[src/rtl/brent_kung_subtractor_pipe_pkg.sv]
// Purpose : shared definitions for the pipelined Brent-Kung subtractor.
//           Holds the default operand width, the per-bit generate/propagate
//           pair type, and the clog2 helper used to check the prefix depth.
// Ports   : none (package).
package brent_kung_subtractor_pipe_pkg;

    localparam int WIDTH_DEF = 64;
    localparam int LOG_W_DEF = 6;

    // One bit position (or group) of the borrow network: g = generate, p = propagate.
    typedef struct packed {
        logic g;
        logic p;
    } gp_t;

    function automatic int clog2(input int value);
        int r;
        r = 0;
        while ((1 << r) < value) begin
            r++;
        end
        return r;
    endfunction

endpackage

[src/rtl/brent_kung_subtractor_pipe_if.sv]
// Purpose : valid/ready stream bundle for the Brent-Kung subtractor.
//   in_valid/in_ready/in_a/in_b/in_borrow : operand side (producer -> block)
//   out_valid/out_ready/out_diff/out_borrow : result side (block -> consumer)
// Modports: slave = the subtractor, master = the environment driving it.
interface brent_kung_subtractor_pipe_if
    import brent_kung_subtractor_pipe_pkg::*;
#(
    parameter int WIDTH = WIDTH_DEF
);
    logic             in_valid;
    logic             in_ready;
    logic [WIDTH-1:0] in_a;
    logic [WIDTH-1:0] in_b;
    logic             in_borrow;
    logic             out_valid;
    logic             out_ready;
    logic [WIDTH-1:0] out_diff;
    logic             out_borrow;

    modport slave (
        input  in_valid, in_a, in_b, in_borrow, out_ready,
        output in_ready, out_valid, out_diff, out_borrow
    );

    modport master (
        output in_valid, in_a, in_b, in_borrow, out_ready,
        input  in_ready, out_valid, out_diff, out_borrow
    );

endinterface

[src/rtl/brent_kung_subtractor_pipe_gp_cell.sv]
// Purpose : one Brent-Kung prefix combine of a higher (hi) and lower (lo)
//           group: G = g_hi | p_hi & g_lo, P = p_hi & p_lo.
// Ports   : i_hi  in  gp_t  higher-order group
//           i_lo  in  gp_t  adjacent lower-order group
//           o_gp  out gp_t  merged group
module brent_kung_subtractor_pipe_gp_cell
    import brent_kung_subtractor_pipe_pkg::*;
(
    input  gp_t i_hi,
    input  gp_t i_lo,
    output gp_t o_gp
);

    assign o_gp = '{g: i_hi.g | (i_hi.p & i_lo.g), p: i_hi.p & i_lo.p};

endmodule

[src/rtl/brent_kung_subtractor_pipe.sv]
// Purpose : three-stage pipelined subtractor D = A - B - borrow_in, computed
//           as A + ~B + ~borrow_in with a Brent-Kung prefix carry network.
//           out_borrow is the inverted carry out.
// Ports   : clk  in  clock, rising edge
//           rst  in  synchronous active-high reset
//           bus  slave modport of brent_kung_subtractor_pipe_if
//                (in_valid/in_ready/in_a/in_b/in_borrow,
//                 out_valid/out_ready/out_diff/out_borrow)
module brent_kung_subtractor_pipe
    import brent_kung_subtractor_pipe_pkg::*;
#(
    parameter int WIDTH = WIDTH_DEF,
    parameter int LOG_W = LOG_W_DEF
) (
    input  logic                            clk,
    input  logic                            rst,
    brent_kung_subtractor_pipe_if.slave     bus
);

    if (WIDTH != (1 << LOG_W) || LOG_W != clog2(WIDTH) || WIDTH < 8) begin : g_bad_param
        $error("brent_kung_subtractor_pipe: WIDTH must be 2**LOG_W and >= 8");
    end

    genvar gl, gk, gi;

    logic             r_vld_p1, r_vld_p2, r_vld_p3;
    logic             w_adv1, w_adv2, w_adv3;

    logic [WIDTH-1:0] r_g_p1, r_p_p1;
    logic             r_c0_p1;
    logic [WIDTH-1:0] w_g_in, w_up_g, w_up_p;

    logic [WIDTH-1:0] r_g_p2, r_gp_p2, r_p_p2;
    logic             r_c0_p2;
    logic [WIDTH-1:0] w_pre_g, w_unused_pre_p, w_carry, w_diff;
    logic             w_borrow;

    logic [WIDTH-1:0] r_diff_p3;
    logic             r_borrow_p3;

    // Stall chain: a stage moves when it is empty or its successor moves.
    // in_ready is combinational from out_ready through this chain.
    assign w_adv3       = !r_vld_p3 || bus.out_ready;
    assign w_adv2       = !r_vld_p2 || w_adv3;
    assign w_adv1       = !r_vld_p1 || w_adv2;
    assign bus.in_ready = !rst && w_adv1;

    always_ff @(posedge clk) begin
        if (rst) begin
            r_vld_p1 <= 1'b0;
            r_vld_p2 <= 1'b0;
            r_vld_p3 <= 1'b0;
        end else begin
            if (w_adv1) r_vld_p1 <= bus.in_valid;
            if (w_adv2) r_vld_p2 <= r_vld_p1;
            if (w_adv3) r_vld_p3 <= r_vld_p2;
        end
    end

    // ---- Stage 1: per-bit generate/propagate of A + ~B, carry-in = ~borrow_in
    always_ff @(posedge clk) begin
        if (w_adv1 && bus.in_valid) begin
            r_p_p1  <= bus.in_a ^ ~bus.in_b;
            r_g_p1  <= bus.in_a & ~bus.in_b;
            r_c0_p1 <= ~bus.in_borrow;
        end
    end

    // ---- Stage 2: up-sweep
    // Folding the carry-in into bit 0 makes every prefix G[i:0] the carry into bit i+1.
    assign w_g_in = {r_g_p1[WIDTH-1:1], r_g_p1[0] | (r_p_p1[0] & r_c0_p1)};

    for (gl = 0; gl < LOG_W; gl++) begin : g_up
        logic [WIDTH-1:0] w_prev_g, w_prev_p, w_g, w_p;
        if (gl == 0) begin : g_src
            assign w_prev_g = w_g_in;
            assign w_prev_p = r_p_p1;
        end else begin : g_src
            assign w_prev_g = g_up[gl-1].w_g;
            assign w_prev_p = g_up[gl-1].w_p;
        end
        for (gi = 0; gi < WIDTH; gi++) begin : g_bit
            if (((gi + 1) % (1 << (gl + 1))) == 0) begin : g_node
                gp_t w_o;
                brent_kung_subtractor_pipe_gp_cell u_cell (
                    .i_hi (gp_t'({w_prev_g[gi], w_prev_p[gi]})),
                    .i_lo (gp_t'({w_prev_g[gi - (1 << gl)], w_prev_p[gi - (1 << gl)]})),
                    .o_gp (w_o)
                );
                assign w_g[gi] = w_o.g;
                assign w_p[gi] = w_o.p;
            end else begin : g_node
                assign w_g[gi] = w_prev_g[gi];
                assign w_p[gi] = w_prev_p[gi];
            end
        end
    end

    assign w_up_g = g_up[LOG_W-1].w_g;
    assign w_up_p = g_up[LOG_W-1].w_p;

    always_ff @(posedge clk) begin
        if (w_adv2 && r_vld_p1) begin
            r_g_p2  <= w_up_g;
            r_gp_p2 <= w_up_p;
            r_p_p2  <= r_p_p1;
            r_c0_p2 <= r_c0_p1;
        end
    end

    // ---- Stage 3: down-sweep, sum and borrow
    // Level spans shrink from WIDTH/4 to 1; each fills the midpoints between
    // positions that already hold a full prefix.
    for (gk = 0; gk < LOG_W - 1; gk++) begin : g_dn
        localparam int SPAN = 1 << (LOG_W - 2 - gk);
        logic [WIDTH-1:0] w_prev_g, w_prev_p, w_g, w_p;
        if (gk == 0) begin : g_src
            assign w_prev_g = r_g_p2;
            assign w_prev_p = r_gp_p2;
        end else begin : g_src
            assign w_prev_g = g_dn[gk-1].w_g;
            assign w_prev_p = g_dn[gk-1].w_p;
        end
        for (gi = 0; gi < WIDTH; gi++) begin : g_bit
            if (((gi + 1) % (2 * SPAN)) == SPAN && gi >= 2 * SPAN) begin : g_node
                gp_t w_o;
                brent_kung_subtractor_pipe_gp_cell u_cell (
                    .i_hi (gp_t'({w_prev_g[gi], w_prev_p[gi]})),
                    .i_lo (gp_t'({w_prev_g[gi - SPAN], w_prev_p[gi - SPAN]})),
                    .o_gp (w_o)
                );
                assign w_g[gi] = w_o.g;
                assign w_p[gi] = w_o.p;
            end else begin : g_node
                assign w_g[gi] = w_prev_g[gi];
                assign w_p[gi] = w_prev_p[gi];
            end
        end
    end

    assign w_pre_g        = g_dn[LOG_W-2].w_g;
    assign w_unused_pre_p = g_dn[LOG_W-2].w_p;
    assign w_carry        = {w_pre_g[WIDTH-2:0], r_c0_p2};
    assign w_diff         = r_p_p2 ^ w_carry;
    assign w_borrow       = ~w_pre_g[WIDTH-1];

    always_ff @(posedge clk) begin
        if (rst) begin
            r_diff_p3   <= '0;
            r_borrow_p3 <= 1'b0;
        end else if (w_adv3 && r_vld_p2) begin
            r_diff_p3   <= w_diff;
            r_borrow_p3 <= w_borrow;
        end
    end

    assign bus.out_valid  = r_vld_p3;
    assign bus.out_diff   = r_diff_p3;
    assign bus.out_borrow = r_borrow_p3;

endmodule

[src/flat_wrapper.sv]
// flat-port wrapper written by rule: the top's interface ports become plain ports
module brent_kung_subtractor_pipe_flat import brent_kung_subtractor_pipe_pkg::*;
#(
    parameter int WIDTH = WIDTH_DEF,
    parameter int LOG_W = LOG_W_DEF
)
  (clk, rst, bus_in_valid, bus_in_a, bus_in_b, bus_in_borrow, bus_out_ready, bus_in_ready, bus_out_valid, bus_out_diff, bus_out_borrow);
  brent_kung_subtractor_pipe_if #(.WIDTH(WIDTH)) bus_i ();
  input  logic clk;
  input  logic rst;
  input wire logic [$bits(bus_i.in_valid)-1:0] bus_in_valid;
  input wire logic [$bits(bus_i.in_a)-1:0] bus_in_a;
  input wire logic [$bits(bus_i.in_b)-1:0] bus_in_b;
  input wire logic [$bits(bus_i.in_borrow)-1:0] bus_in_borrow;
  input wire logic [$bits(bus_i.out_ready)-1:0] bus_out_ready;
  output wire logic [$bits(bus_i.in_ready)-1:0] bus_in_ready;
  output wire logic [$bits(bus_i.out_valid)-1:0] bus_out_valid;
  output wire logic [$bits(bus_i.out_diff)-1:0] bus_out_diff;
  output wire logic [$bits(bus_i.out_borrow)-1:0] bus_out_borrow;
  assign bus_i.in_valid = bus_in_valid;
  assign bus_i.in_a = bus_in_a;
  assign bus_i.in_b = bus_in_b;
  assign bus_i.in_borrow = bus_in_borrow;
  assign bus_i.out_ready = bus_out_ready;
  assign bus_in_ready = bus_i.in_ready;
  assign bus_out_valid = bus_i.out_valid;
  assign bus_out_diff = bus_i.out_diff;
  assign bus_out_borrow = bus_i.out_borrow;
  brent_kung_subtractor_pipe #(.WIDTH(WIDTH), .LOG_W(LOG_W)) u_core (.clk(clk), .rst(rst), .bus(bus_i));
endmodule
[config.mk]
export PLATFORM = asap7
export DESIGN_NAME = brent_kung_subtractor_pipe_flat
export DESIGN_NICKNAME = d
export VERILOG_FILES = /design/src/rtl/brent_kung_subtractor_pipe_pkg.sv /design/src/rtl/brent_kung_subtractor_pipe_if.sv /design/src/rtl/brent_kung_subtractor_pipe_gp_cell.sv /design/src/rtl/brent_kung_subtractor_pipe.sv /design/src/flat_wrapper.sv
export SDC_FILE = /design/constraint.sdc
export NUM_CORES = 1
export LEC_CHECK = 0
export BUFFER_PORTS_ARGS = -buffer_cell BUFx2_ASAP7_75t_R
export CORE_UTILIZATION = 50
export CORNER = BC
export CTS_CLUSTER_DIAMETER = 25
export DETAILED_ROUTE_END_ITERATION = 8
export PLACE_DENSITY_LB_ADDON = 0.05
export SETUP_SLACK_MARGIN = 2.0
export SYNTH_ARGS = -nofsm -noshare
export SYNTH_HDL_FRONTEND = slang
export SYNTH_SLANG_ARGS = --single-unit
[constraint.sdc]
# times in ps, capacitances in fF
create_clock -name clk -period 170 [get_ports clk]
set_input_delay 8.5 -clock clk [delete_from_list [all_inputs] [get_ports clk]]
set_output_delay 8.5 -clock clk [all_outputs]
set_load 2 [all_outputs]
== Word-level counts from Yosys, hierarchy flattened ==
Cells that the tools add are included.

* Output and inout bits: 67
* Logic and storage cells: 333
* Input port bits: 133
* Register bits: 389

* Bitwise operators: 310
* Reduce and logical (&&, ||, !) cells: 11

{| class="wikitable"
|+ Operator list
! operator !! count
|-
| AND 1 bit || 183
|-
| XOR 64 bit || 2
|-
| OR 1 bit || 121
|-
| AND 64 bit || 1
|-
| inverter 64 bit || 1
|-
| logical AND 1 bit || 4
|-
| logical NOT 1 bit || 4
|-
| logical OR 1 bit || 3
|-
| inverter 1 bit || 2
|}

== Logic depth before layout (Yosys ltp) ==
Gate-level depths: netlist of run 1.

* Depth in word-level cells: 14
* Depth in mapped cells: 7

== Hierarchy ==
From an unflattened synthesis of run 1, not the netlist that was laid out.

* Cells, all modules: 1955
* Area, all modules: 246.810 um2

{| class="wikitable"
|+ By module, submodules not included
! module !! cells each !! area an instance (um2) !! instances
|-
| brent_kung_subtractor_pipe || 1715 || 224.065 || 1
|-
| brent_kung_subtractor_pipe_gp_cell || 2 || 0.190 || 120
|}

== Worst setup path after synthesis of run 1 ==
Ideal clock, no wire load.

* Path kind: reg2reg
* From: register u_core.r_g_p2[31], in the netlist u_core.g_dn[0].w_prev_g[31]
* To: register u_core.r_diff_p3[62], in the netlist u_core.bus.out_diff[62]
* Setup slack: -19.9 ps
* Cell stages (with the launch flop): 7
* Buffers on the path: 0
* Arrival: 174.7 ps
* Cell sequence: DFFHQNx1 -> OA21x2 -> OA21x2 -> OA21x2 -> OA21x2 -> XOR2x2 -> OA211x2

* Longest elaborated chain between the ends: 9

{| class="wikitable"
|+ RTL lines
! item !! RTL line !! RTL
|-
| from (decl) || brent_kung_subtractor_pipe.sv:33 || <nowiki>logic [WIDTH-1:0] r_g_p2, r_gp_p2, r_p_p2;</nowiki>
|-
| from (signal assigned) || brent_kung_subtractor_pipe.sv:104 || <nowiki>r_g_p2 <= w_up_g;</nowiki>
|-
| AND 1 bit || brent_kung_subtractor_pipe_gp_cell.sv:14 || <nowiki>assign o_gp = '{g: i_hi.g | (i_hi.p & i_lo.g), p: i_hi.p & i_lo.p};</nowiki>
|-
| OR 1 bit || brent_kung_subtractor_pipe_gp_cell.sv:14 ||
|-
| AND 1 bit || brent_kung_subtractor_pipe_gp_cell.sv:14 ||
|-
| OR 1 bit || brent_kung_subtractor_pipe_gp_cell.sv:14 ||
|-
| AND 1 bit || brent_kung_subtractor_pipe_gp_cell.sv:14 ||
|-
| OR 1 bit || brent_kung_subtractor_pipe_gp_cell.sv:14 ||
|-
| AND 1 bit || brent_kung_subtractor_pipe_gp_cell.sv:14 ||
|-
| OR 1 bit || brent_kung_subtractor_pipe_gp_cell.sv:14 ||
|-
| XOR 64 bit || brent_kung_subtractor_pipe.sv:144 || <nowiki>assign w_diff = r_p_p2 ^ w_carry;</nowiki>
|-
| to (signal assigned) || brent_kung_subtractor_pipe.sv:152 || <nowiki>r_diff_p3 <= w_diff;</nowiki>
|-
| to (decl) || brent_kung_subtractor_pipe.sv:38 || <nowiki>logic [WIDTH-1:0] r_diff_p3;</nowiki>
|}

Every way passes these cells.
A chain may end at the register's enable or synchronous reset.

== Worst setup path in the final report of run 1 ==
* From: register u_core.r_vld_p3, in the netlist u_core.bus.out_valid
* To: register u_core.r_g_p1[37]

* Longest elaborated chain between the ends: 5

{| class="wikitable"
|+ RTL lines
! item !! RTL line !! RTL
|-
| from (decl) || brent_kung_subtractor_pipe.sv:26 || <nowiki>logic r_vld_p1, r_vld_p2, r_vld_p3;</nowiki>
|-
| from (signal assigned) || brent_kung_subtractor_pipe.sv:56 || <nowiki>if (w_adv3) r_vld_p3 <= r_vld_p2;</nowiki>
|-
| logical NOT 1 bit || brent_kung_subtractor_pipe.sv:43 || <nowiki>assign w_adv3 = !r_vld_p3 || bus.out_ready;</nowiki>
|-
| logical OR 1 bit || brent_kung_subtractor_pipe.sv:43 ||
|-
| logical OR 1 bit || brent_kung_subtractor_pipe.sv:44 || <nowiki>assign w_adv2 = !r_vld_p2 || w_adv3;</nowiki>
|-
| logical OR 1 bit || brent_kung_subtractor_pipe.sv:45 || <nowiki>assign w_adv1 = !r_vld_p1 || w_adv2;</nowiki>
|-
| logical AND 1 bit || brent_kung_subtractor_pipe.sv:62 || <nowiki>if (w_adv1 && bus.in_valid) begin</nowiki>
|-
| to (signal assigned) || brent_kung_subtractor_pipe.sv:64 || <nowiki>r_g_p1 <= bus.in_a & ~bus.in_b;</nowiki>
|-
| to (decl) || brent_kung_subtractor_pipe.sv:29 || <nowiki>logic [WIDTH-1:0] r_g_p1, r_p_p1;</nowiki>
|}

Every way passes these cells.

==> results.md, run 1 <==
- Status: complete, but fails checks
- Failing checks: negative setup slack
- Routed vias: 18130
- CTS tree: done
- Yosys top cell area share: 0.460
- Final core occ: 0.743
- Fillers: 2032
- Clock Sinks: 352
- IO Port Bufs: 199
- CP max FO: 25
- Root buffer cell: BUFx4
- Final hold slack: 3.41 ps
- Post-layout min period: 207 ps
- Fin. max-slew vios: 0
- GR Overflow Total: 0
- Placed standard-cell area: 257 um2
- Top Ports: 200
- Synth area leader: DFFHQNx1
- Clock tree buffer depth: 3
- RSZ-0062 raised after global routing: yes
- Data required, critical path: 234 ps
- Syn Nets: 1701
- Leak: 215 nW
- Drt drc: 0
- Routed wl M3: 2.74 mm
- Starting Density: 0.509
- Synth cell types: 27
- Via density: 6.36
- Worst-Skew Late Latency: 75 ps
- Nets: 2804
- Place WS: -18.4 ps
- Total of warnings raised by yosys: 1
- Top post-synthesis cells by count: DFFHQNx1 (352), INVx1 (143), AOI21x1 (128)
- Die Y: 23.1 um
- Top FF cell, synth: DFFHQNx1
- Most area-consuming cells after synthesis: DFFHQNx1 (46%), AOI21x1 (6.7%), OA21x2 (5.0%), AND2x2 (4.9%), XNOR2x2 (4.6%)
- Core box area: 438 um2
- Full die area: 534 um2
- FMAX: 4830 MHz
- Sequential element share of the synthesized area: 0.460
- Fin worst setup slack: -37.0 ps
- Syn Inst Count: 1568
- Synthesized area per cell: 0.142 um2
- Pwr Density: 27300 mW/mm2
- H-tree depth: 2
- M4 WL: 405 um
- Top layer used by detailed routing: M5
- Layout cell share with drive strength beyond 1: 0.620
- Core Rows: 77
- First DRT Iteration DRCs: 239
- GP Congestion: 0.548
- Crit end category: register
- Final WL: 5.35 mm
- Multi-input logic area: 109 um2
- HPWL after DPL: 3.11 mm
- Final hold violations: 0
- Asr flop ratio synth: 0
- Max Cap Viol: 0
- Sequential standard cell area: 103 um2
- Total CTS buffers: 41
- Total GRT Usage: 0.109
- Data arrival, critical path: 271 ps
- Final setup viols: 301
- Normalized max-slew margin: 0.775
- Largest net degree at the start of global routing: 41
- Worst setup SP type: register
- Worst min-delay path class: in -> reg
- Clock transition at path regs: 12 ps
- Worst Tran Pin Value: 72.1 ps
- Antenna Nets Post-Route: 0
- Finished Cell Area: 325 um2
- Worst Clk Skew: 5.04 ps
- First-pass GRT wire length: 7.66 mm
- Crit Path Category: reg -> reg
- Mean routed wirelength per cell: 1.88 um
- Diode count: 0
- Vias in the first global route: 16070
- Max VDD drop: 13900 uV
- Count leader, synth: DFFHQNx1
- Syn Std Cell Area: 223 um2
- 1st-pass router iterations: 4
- Die W: 23.1 um
- Fin crit share: 1.22
- M2 Wirelength: 2.00 mm
- Area growth syn-to-layout: 45.8%
- FF+latch count, synth: 352
==> layer usage <==
layer  up-vias  track usage
M3         827        0.230
M6           0            0
M4         206       0.0281
M2        9712        0.241
M7           -            0
M1        7385            -
M5           0       0.0297
==> state kept, by name, summed over array words and instances (netlist names) <==
signal,count
u_core.r_vld_p1,1
u_core.r_vld_p2,1
u_core.g_dn.w_prev_p,26
u_core.r_c0_p2,1
u_core.g_dn.w_prev_g,64
u_core.bus.out_borrow,1
u_core.bus.out_diff,64
u_core.bus.out_valid,1
u_core.r_p_p2,64
u_core.r_c0_p1,1
u_core.g_up.w_prev_p,64
u_core.r_g_p1,64
==> per-stage QoR <==
step	setup TNS, ps	cells	power, mW
6_report	-3124	2849	8.88
3_3_place_gp	-2169	2061	6.01
2_1_floorplan	-1698	1568	5.52
3_5_place_dp	-2581	2061	6.02
4_1_cts	-2563	2595	8.74
5_1_grt	-4605	2849	9.12
==> layout by cell type (no fill, tap or decap), types with 64 or more instances in the layout <==
cell type    n
NAND2x1     71
OAI21x1     87
XOR2x2      64
XNOR2x2     64
BUFx3      196
NOR2x1      69
AOI21x1    128
INVx1      142
BUFx2      887
OA21x2     109
OA211x2     72
OR3x1       89
AO21x1      68
DFFHQNx1   351
AND2x2     117
==> cell type report <==
type,instances,share of cell area
Multi-Input combinational cell,996,0.334
Sequential cell,352,0.316
Timing Repair Buffer,1137,0.288
Clock buffer,66,0.0290
Inverter,143,0.0193
Tap cell,154,0.0138
Clock inverter,1,0.000224
==> what timing repair did <==
action / CTS / global route
gates resized for setup: 78 / 13
hold endpoints to repair: 136 / 129
setup endpoints to repair: 321 / 347
cloned: 18 / 2
hold buffers: 433 / 245
pin swaps: 15 / 6
setup buffers: 16 / 7
==> logic make-up after synthesis <==
logic type,share of synthesized area
AO/OA/AOI/OAI,0.232
AND/OR/NAND/NOR,0.156
flip-flops,0.460
XOR/XNOR,0.0921
buffers and inverters,0.0600
==> report_power, final <==
group          switching, mW  leakage, nW  internal, mW  total (mW)
registers              0.314         54.6          3.66        3.98
logic                  0.880          152          1.57        2.45
clock network           1.11         7.83          1.35        2.46
total                   2.30          215          6.57        8.88
==> final timing paths <==
path                                           start                end  slack (ps)  cells past startpoint
worst min-delay path                    bus_in_a[34]  u_core.r_g_p1[34]           3                      8
worst min register to register     u_core.r_g_p1[63]  u_core.r_g_p1[63]          35                      1
worst max-delay path            u_core.bus.out_valid  u_core.r_g_p1[37]         -37                      7
worst max register to register  u_core.bus.out_valid  u_core.r_g_p1[37]         -37                      7
==> critical path, stage by stage, from the launching register on <==
cell and delay (ps):
DFFHQNx1 47, NOR3x2 17, BUFx3 20, BUFx3 15, AO21x2 28, BUFx12f 19, OR3x1 28, OAI21x1 7
Note: power is estimated with default switching activity, not from simulation.
==> inputs of run 2 (changes only) <==
--- a/config.mk
+++ b/config.mk
@@ -12,6 +12,7 @@
 export DETAILED_ROUTE_END_ITERATION = 8
 export PLACE_DENSITY_LB_ADDON = 0.05
 export SETUP_SLACK_MARGIN = 2.0
+export SKIP_LAST_GASP = 1
 export SYNTH_ARGS = -nofsm -noshare
 export SYNTH_HDL_FRONTEND = slang
 export SYNTH_SLANG_ARGS = --single-unit
==> run 2 against run 1 <==
The run still ends with negative setup slack unresolved; die area unchanged; total power hardly changed; sequential cell count is the same; register-to-register slack hardly changed; sequential power hardly changed; critical path depth is the same; design area unchanged; sequential share of layout area unchanged; maximum frequency fell by 0.22%; global-route usage about the same; critical path type unchanged; critical endpoint unchanged; highest routed layer is now M7.
==> results.md, run 2 (synthesis gave the netlist of run 1 again) <==
- Fin worst setup slack: -37.4 ps (was -37.0 ps)
- Fin crit share: 1.22 (about the same)
- Via density: 6.35 (was 6.36)
- Total CTS buffers: 41 (unchanged)
- Final setup viols: 306 (was 301)
- Worst min-delay path class: in -> reg (unchanged)
- Die W: 23.1 um (unchanged)
- Diode count: 0 (unchanged)
- CP max FO: 25 (unchanged)
- Worst-Skew Late Latency: 76 ps (was 75 ps)
- Starting Density: 0.509 (unchanged)
- Area growth syn-to-layout: 45.8% (unchanged)
- Cell Count, Final, Fillers Out: 2851 (was 2849)
- CP top delay family: buffers and inverters (unchanged)
- Most numerous cell on the critical path: BUFx3 (unchanged)
- Die Y: 23.1 um (unchanged)
- Full die area: 534 um2 (unchanged)
- Reg2reg path depth: 7 (unchanged)
- Layout cell share with drive strength beyond 1: 0.620 (about the same)
- Failing checks: negative setup slack (unchanged)
- Clock Sinks: 352 (unchanged)
- IO Port Bufs: 199 (unchanged)
- HPWL after DPL: 3.11 mm (unchanged)
- Worst setup SP type: register (unchanged)
- H-tree depth: 2 (unchanged)
- Mean routed wirelength per cell: 1.87 um (was 1.88 um)
- Placed standard-cell area: 257 um2 (unchanged)
- Crit end category: register (unchanged)
- Vias in the first global route: 16066 (was 16070)
- Commonest non-fill, non-tap cell in the layout: BUFx2 (unchanged)
- Post-layout min period: 207 ps (about the same)
- Total GRT Usage: 0.109 (about the same)
- Final core occ: 0.743 (unchanged)
- Worst Clk Skew: 5.30 ps (was 5.04 ps)
- Worst path max stage delay: 47 ps (about the same)
- Nets: 2806 (was 2804)
- Max VDD drop: 13900 uV (about the same)
- Antenna Nets Post-Route: 0 (unchanged)
- Final WL: 5.34 mm (was 5.35 mm)
- Core Rows: 77 (unchanged)
- Commonest cells after routing, fill and taps aside: BUFx2 (888), DFFHQNx1 (351), BUFx3 (199) (was BUFx2 (887), DFFHQNx1 (351), BUFx3 (196))
- RSZ-0062 raised after global routing: yes (unchanged)
- CP bufs+invs: 3 (unchanged)
- RR Startpoint: u_core.bus.out_valid (unchanged)
- Hold Path Depth: 8 (unchanged)
- Clock tree buffer depth: 3 (unchanged)
- Normalized max-slew margin: 0.775 (about the same)
- Power consumption: 8.88 mW (about the same)
- Max Cap Viol: 0 (unchanged)
- Final hold violations: 0 (unchanged)
- Data arrival, critical path: 271 ps (about the same)
- Worst path cell trace: NOR3x2 > BUFx3 > BUFx3 > AO21x2 > BUFx12f > OR3x1 > OAI21x1 (unchanged)
- Status: complete, but fails checks (unchanged)
- Fin. max-slew vios: 0 (unchanged)
- Top Ports: 200 (unchanged)
- Worst Tran Pin Value: 72.0 ps (was 72.1 ps)
- Routed vias: 18097 (was 18130)
- Finished Cell Area: 325 um2 (unchanged)
- Crit Path Category: reg -> reg (unchanged)
- GR Overflow Total: 0 (unchanged)
- First-pass GRT wire length: 7.66 mm (about the same)
- FMAX: 4820 MHz (was 4830 MHz)
- Worst hold start: bus_in_a[34] (unchanged)
- GP Congestion: 0.548 (unchanged)
- Drt drc: 0 (unchanged)
- Worst Hold Path EP: u_core.r_g_p1[34] (unchanged)
- Cell count after placement: 2061 (unchanged)
- Flop-to-flop setup slack: -37 ps (about the same)
- First DRT Iteration DRCs: 249 (was 239)
- Pwr Density: 27300 mW/mm2 (about the same)
- RR Endpoint: u_core.r_g_p1[37] (unchanged)
- Data required, critical path: 233 ps (was 234 ps)
- Largest net degree at the start of global routing: 41 (unchanged)
- Critical Path Slowest Stage Cell: DFFHQNx1 (unchanged)
- CTS tree: done (unchanged)
- Root buffer cell: BUFx4 (unchanged)
- Clock transition at path regs: 12 ps (about the same)
- 1st-pass router iterations: 4 (unchanged)
- Leak: 214 nW (was 215 nW)
- Core box area: 438 um2 (unchanged)
[run 2: cell count changes in the layout (fill, tap and decap cells not counted)]
cell,previous run,this run
BUFx3,196,199
BUFx6f,26,23
BUFx4,10,11
BUFx2,887,888
[run 2: per-layer routing]
layer	up-vias	share of wire	wire length, um	GRT usage
M7	-	0.0011	6	0
M6	2	0	0	0
M5	2	0.037	198	0.0297
M4	207	0.076	406	0.0279
M3	787	0.51	2740	0.230
M2	9710	0.37	1990	0.241
M1	7389	-	-	-
[run 2: cell type report]
| cell class | instances | area [um2] |
|---|---|---|
| clock buffer | 66 | 9.43 |
| clock inverter | 1 | 0.0729 |
| fill | 2032 | 113 |
| inverter | 143 | 6.27 |
| multi-input combinational | 996 | 109 |
| sequential | 352 | 103 |
| tap | 154 | 4.49 |
| timing repair buffer | 1139 | 93.5 |
[run 2: what timing repair did]
action | in CTS | in global routing
setup endpoints to repair | 321 | 346
setup buffers | 16 | 9
pin swaps | 15 | 6
gates resized for setup | 71 | 13
hold endpoints to repair | 136 | 129
hold buffers | 433 | 245
gates cloned | 18 | 2
[run 2: where the power goes]
group          switching, mW  total, mW  internal, mW
clock                   1.11       2.46          1.35
combinational          0.881       2.45          1.57
sequential             0.314       3.98          3.66
total                   2.30       8.88          6.58
[run 2: how the worst max path moves through the flow]
stage,startpoint,depth (start not counted),endpoint
3_5_place_dp,u_core.g_up[0].w_prev_p[19],6,u_core.g_dn[0].w_prev_g[63]
3_3_place_gp,u_core.r_g_p1[1],6,u_core.g_dn[0].w_prev_g[63]
4_1_cts,u_core.r_vld_p2,5,bus_in_ready
2_1_floorplan,u_core.bus.out_valid,7,u_core.r_g_p1[31]
5_1_grt,u_core.bus.out_valid,7,u_core.r_g_p1[17]
6_report,u_core.bus.out_valid,7,u_core.r_g_p1[37]
[run 2: tightest hold or removal path, delay by kind of cell]
family	cells	cell delay [ps]
buf+inv	6	65
simple gates	1	11
compound gates	1	5
[run 2: metrics by stage]
stage | setup slack, ps | TNS (ps) | hold WS, ps
floorplan | -19.3 | -1698 | 3.23
global route | -40.8 | -4577 | -0.399
global placement | -15.8 | -2169 | 17.3
detailed placement | -18.4 | -2581 | 17.8
finish | -37.4 | -3105 | 3.44
CTS | -33.2 | -2664 | -30.3
==> inputs of run 3 (changes only) <==
--- a/config.mk
+++ b/config.mk
@@ -6,6 +6,8 @@
 export NUM_CORES = 1
 export LEC_CHECK = 0
 export BUFFER_PORTS_ARGS = -buffer_cell BUFx2_ASAP7_75t_R
+export CELL_PAD_IN_SITES_DETAIL_PLACEMENT = 0
+export CELL_PAD_IN_SITES_GLOBAL_PLACEMENT = 1
 export CORE_UTILIZATION = 50
 export CORNER = BC
 export CTS_CLUSTER_DIAMETER = 25
==> constraint.sdc (replaced) <==
# times in ps, capacitances in fF
create_clock -name clk -period 243 [get_ports clk]
set_input_delay 12.15 -clock clk [delete_from_list [all_inputs] [get_ports clk]]
set_output_delay 12.15 -clock clk [all_outputs]
set_load 2 [all_outputs]
==> run 3 against run 2 <==
The run now ends clean; design area is 9.6% lower; register-to-register slack better by 48 ps; critical endpoint is now u_core.g_up[0].w_prev_p[34]; critical path type unchanged; clock-buffer cell count fell by 1; via count down 11%.
==> results.md, run 3 (synthesis gave the netlist of run 1 again) <==
- Root buffer cell: BUFx4 (unchanged)
- Final hold violations: 0 (unchanged)
- Worst Tran Pin Value: 84.3 ps (was 72.0 ps)
- Crit Path Category: reg -> reg (unchanged)
- Vias in the first global route: 14796 (was 16066)
- Antenna Nets Post-Route: 0 (unchanged)
- Final setup viols: 0 (was 306)
- Clock Power Share: 0.297 (was 0.277)
- Mean routed wirelength per cell: 1.76 um (was 1.87 um)
- Setup TNS: 0 ps (was -3105 ps)
- Die W: 23.1 um (unchanged)
- Switching share of power: 0.258 (was 0.259)
- Worst hold start: bus_in_a[53] (was bus_in_a[34])
- Post-layout min period: 232 ps (was 207 ps)
- Layout cell share with drive strength beyond 1: 0.569 (was 0.620)
- Flop pwr share: 0.468 (was 0.448)
- Starting Density: 0.509 (unchanged)
- Crit end category: register (unchanged)
- First-pass GRT wire length: 6.87 mm (was 7.66 mm)
- First DRT Iteration DRCs: 224 (was 249)
- P_sw: 1.55 mW (was 2.30 mW)
- Commonest cells after routing, fill and taps aside: BUFx2 (801), DFFHQNx1 (351), INVx1 (143) (was BUFx2 (888), DFFHQNx1 (351), BUFx3 (199))
- Max Cap Viol: 0 (unchanged)
- Combinational Power Share: 0.234 (was 0.276)
- Area growth syn-to-layout: 31.8% (was 45.8%)
- Clock tree buffer depth: 3 (unchanged)
- Total GRT Usage: 0.0965 (was 0.109)
- H-tree depth: 2 (unchanged)
- Max VDD drop: 8290 uV (was 13900 uV)
- Die Y: 23.1 um (unchanged)
- FMAX: 4310 MHz (was 4820 MHz)
- IO Port Bufs: 199 (unchanged)
- Worst-Skew Late Latency: 76 ps (about the same)
- Normalized max-slew margin: 0.737 (was 0.775)
- Data arrival, critical path: 303 ps (was 271 ps)
- Status: complete, no violations (was complete, but fails checks)
- Fin crit share: 0.955 (was 1.22)
- Final WL: 4.48 mm (was 5.34 mm)
- Crit path from: u_core.r_vld_p2 (was u_core.bus.out_valid)
- GP Congestion: 0.545 (was 0.548)
- Pwr Density: 20500 mW/mm2 (was 27300 mW/mm2)
- Top Ports: 200 (unchanged)
- Routed vias: 16047 (was 18097)
- Largest net degree at the start of global routing: 78 (was 41)
- Clock Sinks: 352 (unchanged)
- Power Internal: 4.47 mW (was 6.58 mW)
- Final hold slack: 4.02 ps (was 3.44 ps)
- Via density: 6.32 (was 6.35)
- Worst setup SP type: register (unchanged)
- RR Startpoint: u_core.r_vld_p2 (was u_core.bus.out_valid)
- Fillers: 2261 (was 2032)
- CTS tree: done (unchanged)
- Nets: 2495 (was 2806)
- Finished Cell Area: 294 um2 (was 325 um2)
- Leak: 186 nW (was 214 nW)
- Commonest non-fill, non-tap cell in the layout: BUFx2 (unchanged)
- Total CTS buffers: 42 (was 41)
- Clock transition at path regs: 12 ps (about the same)
- Drt drc: 0 (unchanged)
- RSZ-0062 raised after global routing: no (was yes)
- Data required, critical path: 314 ps (was 233 ps)
- Core Rows: 77 (unchanged)
- Full die area: 534 um2 (unchanged)
- 1st-pass router iterations: 4 (unchanged)
- Worst min-delay path class: in -> reg (unchanged)
- Worst Clk Skew: 5.09 ps (was 5.30 ps)
- Core box area: 438 um2 (unchanged)
- Placed standard-cell area: 241 um2 (was 257 um2)
- HPWL after DPL: 2.97 mm (was 3.11 mm)
- GR Overflow Total: 0 (unchanged)
- Fin. max-slew vios: 0 (unchanged)
- Diode count: 0 (unchanged)
- CP max FO: 36 (was 25)
==> run 3: final timing paths <==
path	to	slack, ps	cells after the start
hold reg to reg	u_core.g_dn[0].w_prev_p[33]	35	1
setup / recovery	u_core.g_up[0].w_prev_p[34]	11	7
setup reg to reg	u_core.g_up[0].w_prev_p[34]	11	7
hold / removal	u_core.g_up[0].w_prev_p[53]	4	6
==> run 3: timing repair <==
action                                  in CTS  in global routing
endpoints found under the hold margin      135                103
endpoints found under the setup margin       0                  1
setup buffers                                0                  1
gates resized for setup                      0                  1
hold buffers                               391                198
==> run 3: metrics by stage <==
stage	utilization	power (mW)	setup slack [ps]	std cells
final	0.671	6.02	10.9	2541
after floorplan	-	3.82	53.1	1568
after global routing	0.671	6.20	1.64	2541
after detailed placement	0.550	4.03	29.6	1882
after global placement	0.550	4.02	34.3	1882
after CTS	0.638	5.95	8.10	2342
==> run 3: layout make-up <==
class | instances | area (um2) | share of cell area
Timing Repair Buffer | 832 | 63.0 | 0.214
Clock buffer | 65 | 9.77 | 0.0332
Clock inverter | 4 | 0.539 | 0.00184
Tap cell | 154 | 4.49 | 0.0153
Multi-Input combinational cell | 991 | 107 | 0.365
Inverter | 143 | 6.25 | 0.0213
Sequential cell | 352 | 103 | 0.349
==> run 3: power groups by stage <==
stage	clock network, mW	logic (mW)	registers [mW]
CTS	1.81	1.32	2.82
finish	1.79	1.41	2.82
global route	1.88	1.48	2.84
detailed placement	0	1.15	2.88
global placement	0	1.14	2.88
floorplan	0	0.973	2.85
==> run 3: critical path, stage by stage (launching register included) <==
cell,delay [ps]
DFFHQNx1,49
NOR3x2,25
NAND2x1,17
AND2x4,42
BUFx6f,32
NOR2x1,12
AO21x1,17
BUFx2,13
==> run 3: routing by layer <==
metal,global-route usage,vias up,routed length [um]
M3,0.197,550,2220
M1,-,6763,-
M2,0.219,8548,1820
M4,0.0285,186,264
M7,0,-,0
M6,0,0,0
M5,0.0258,0,176
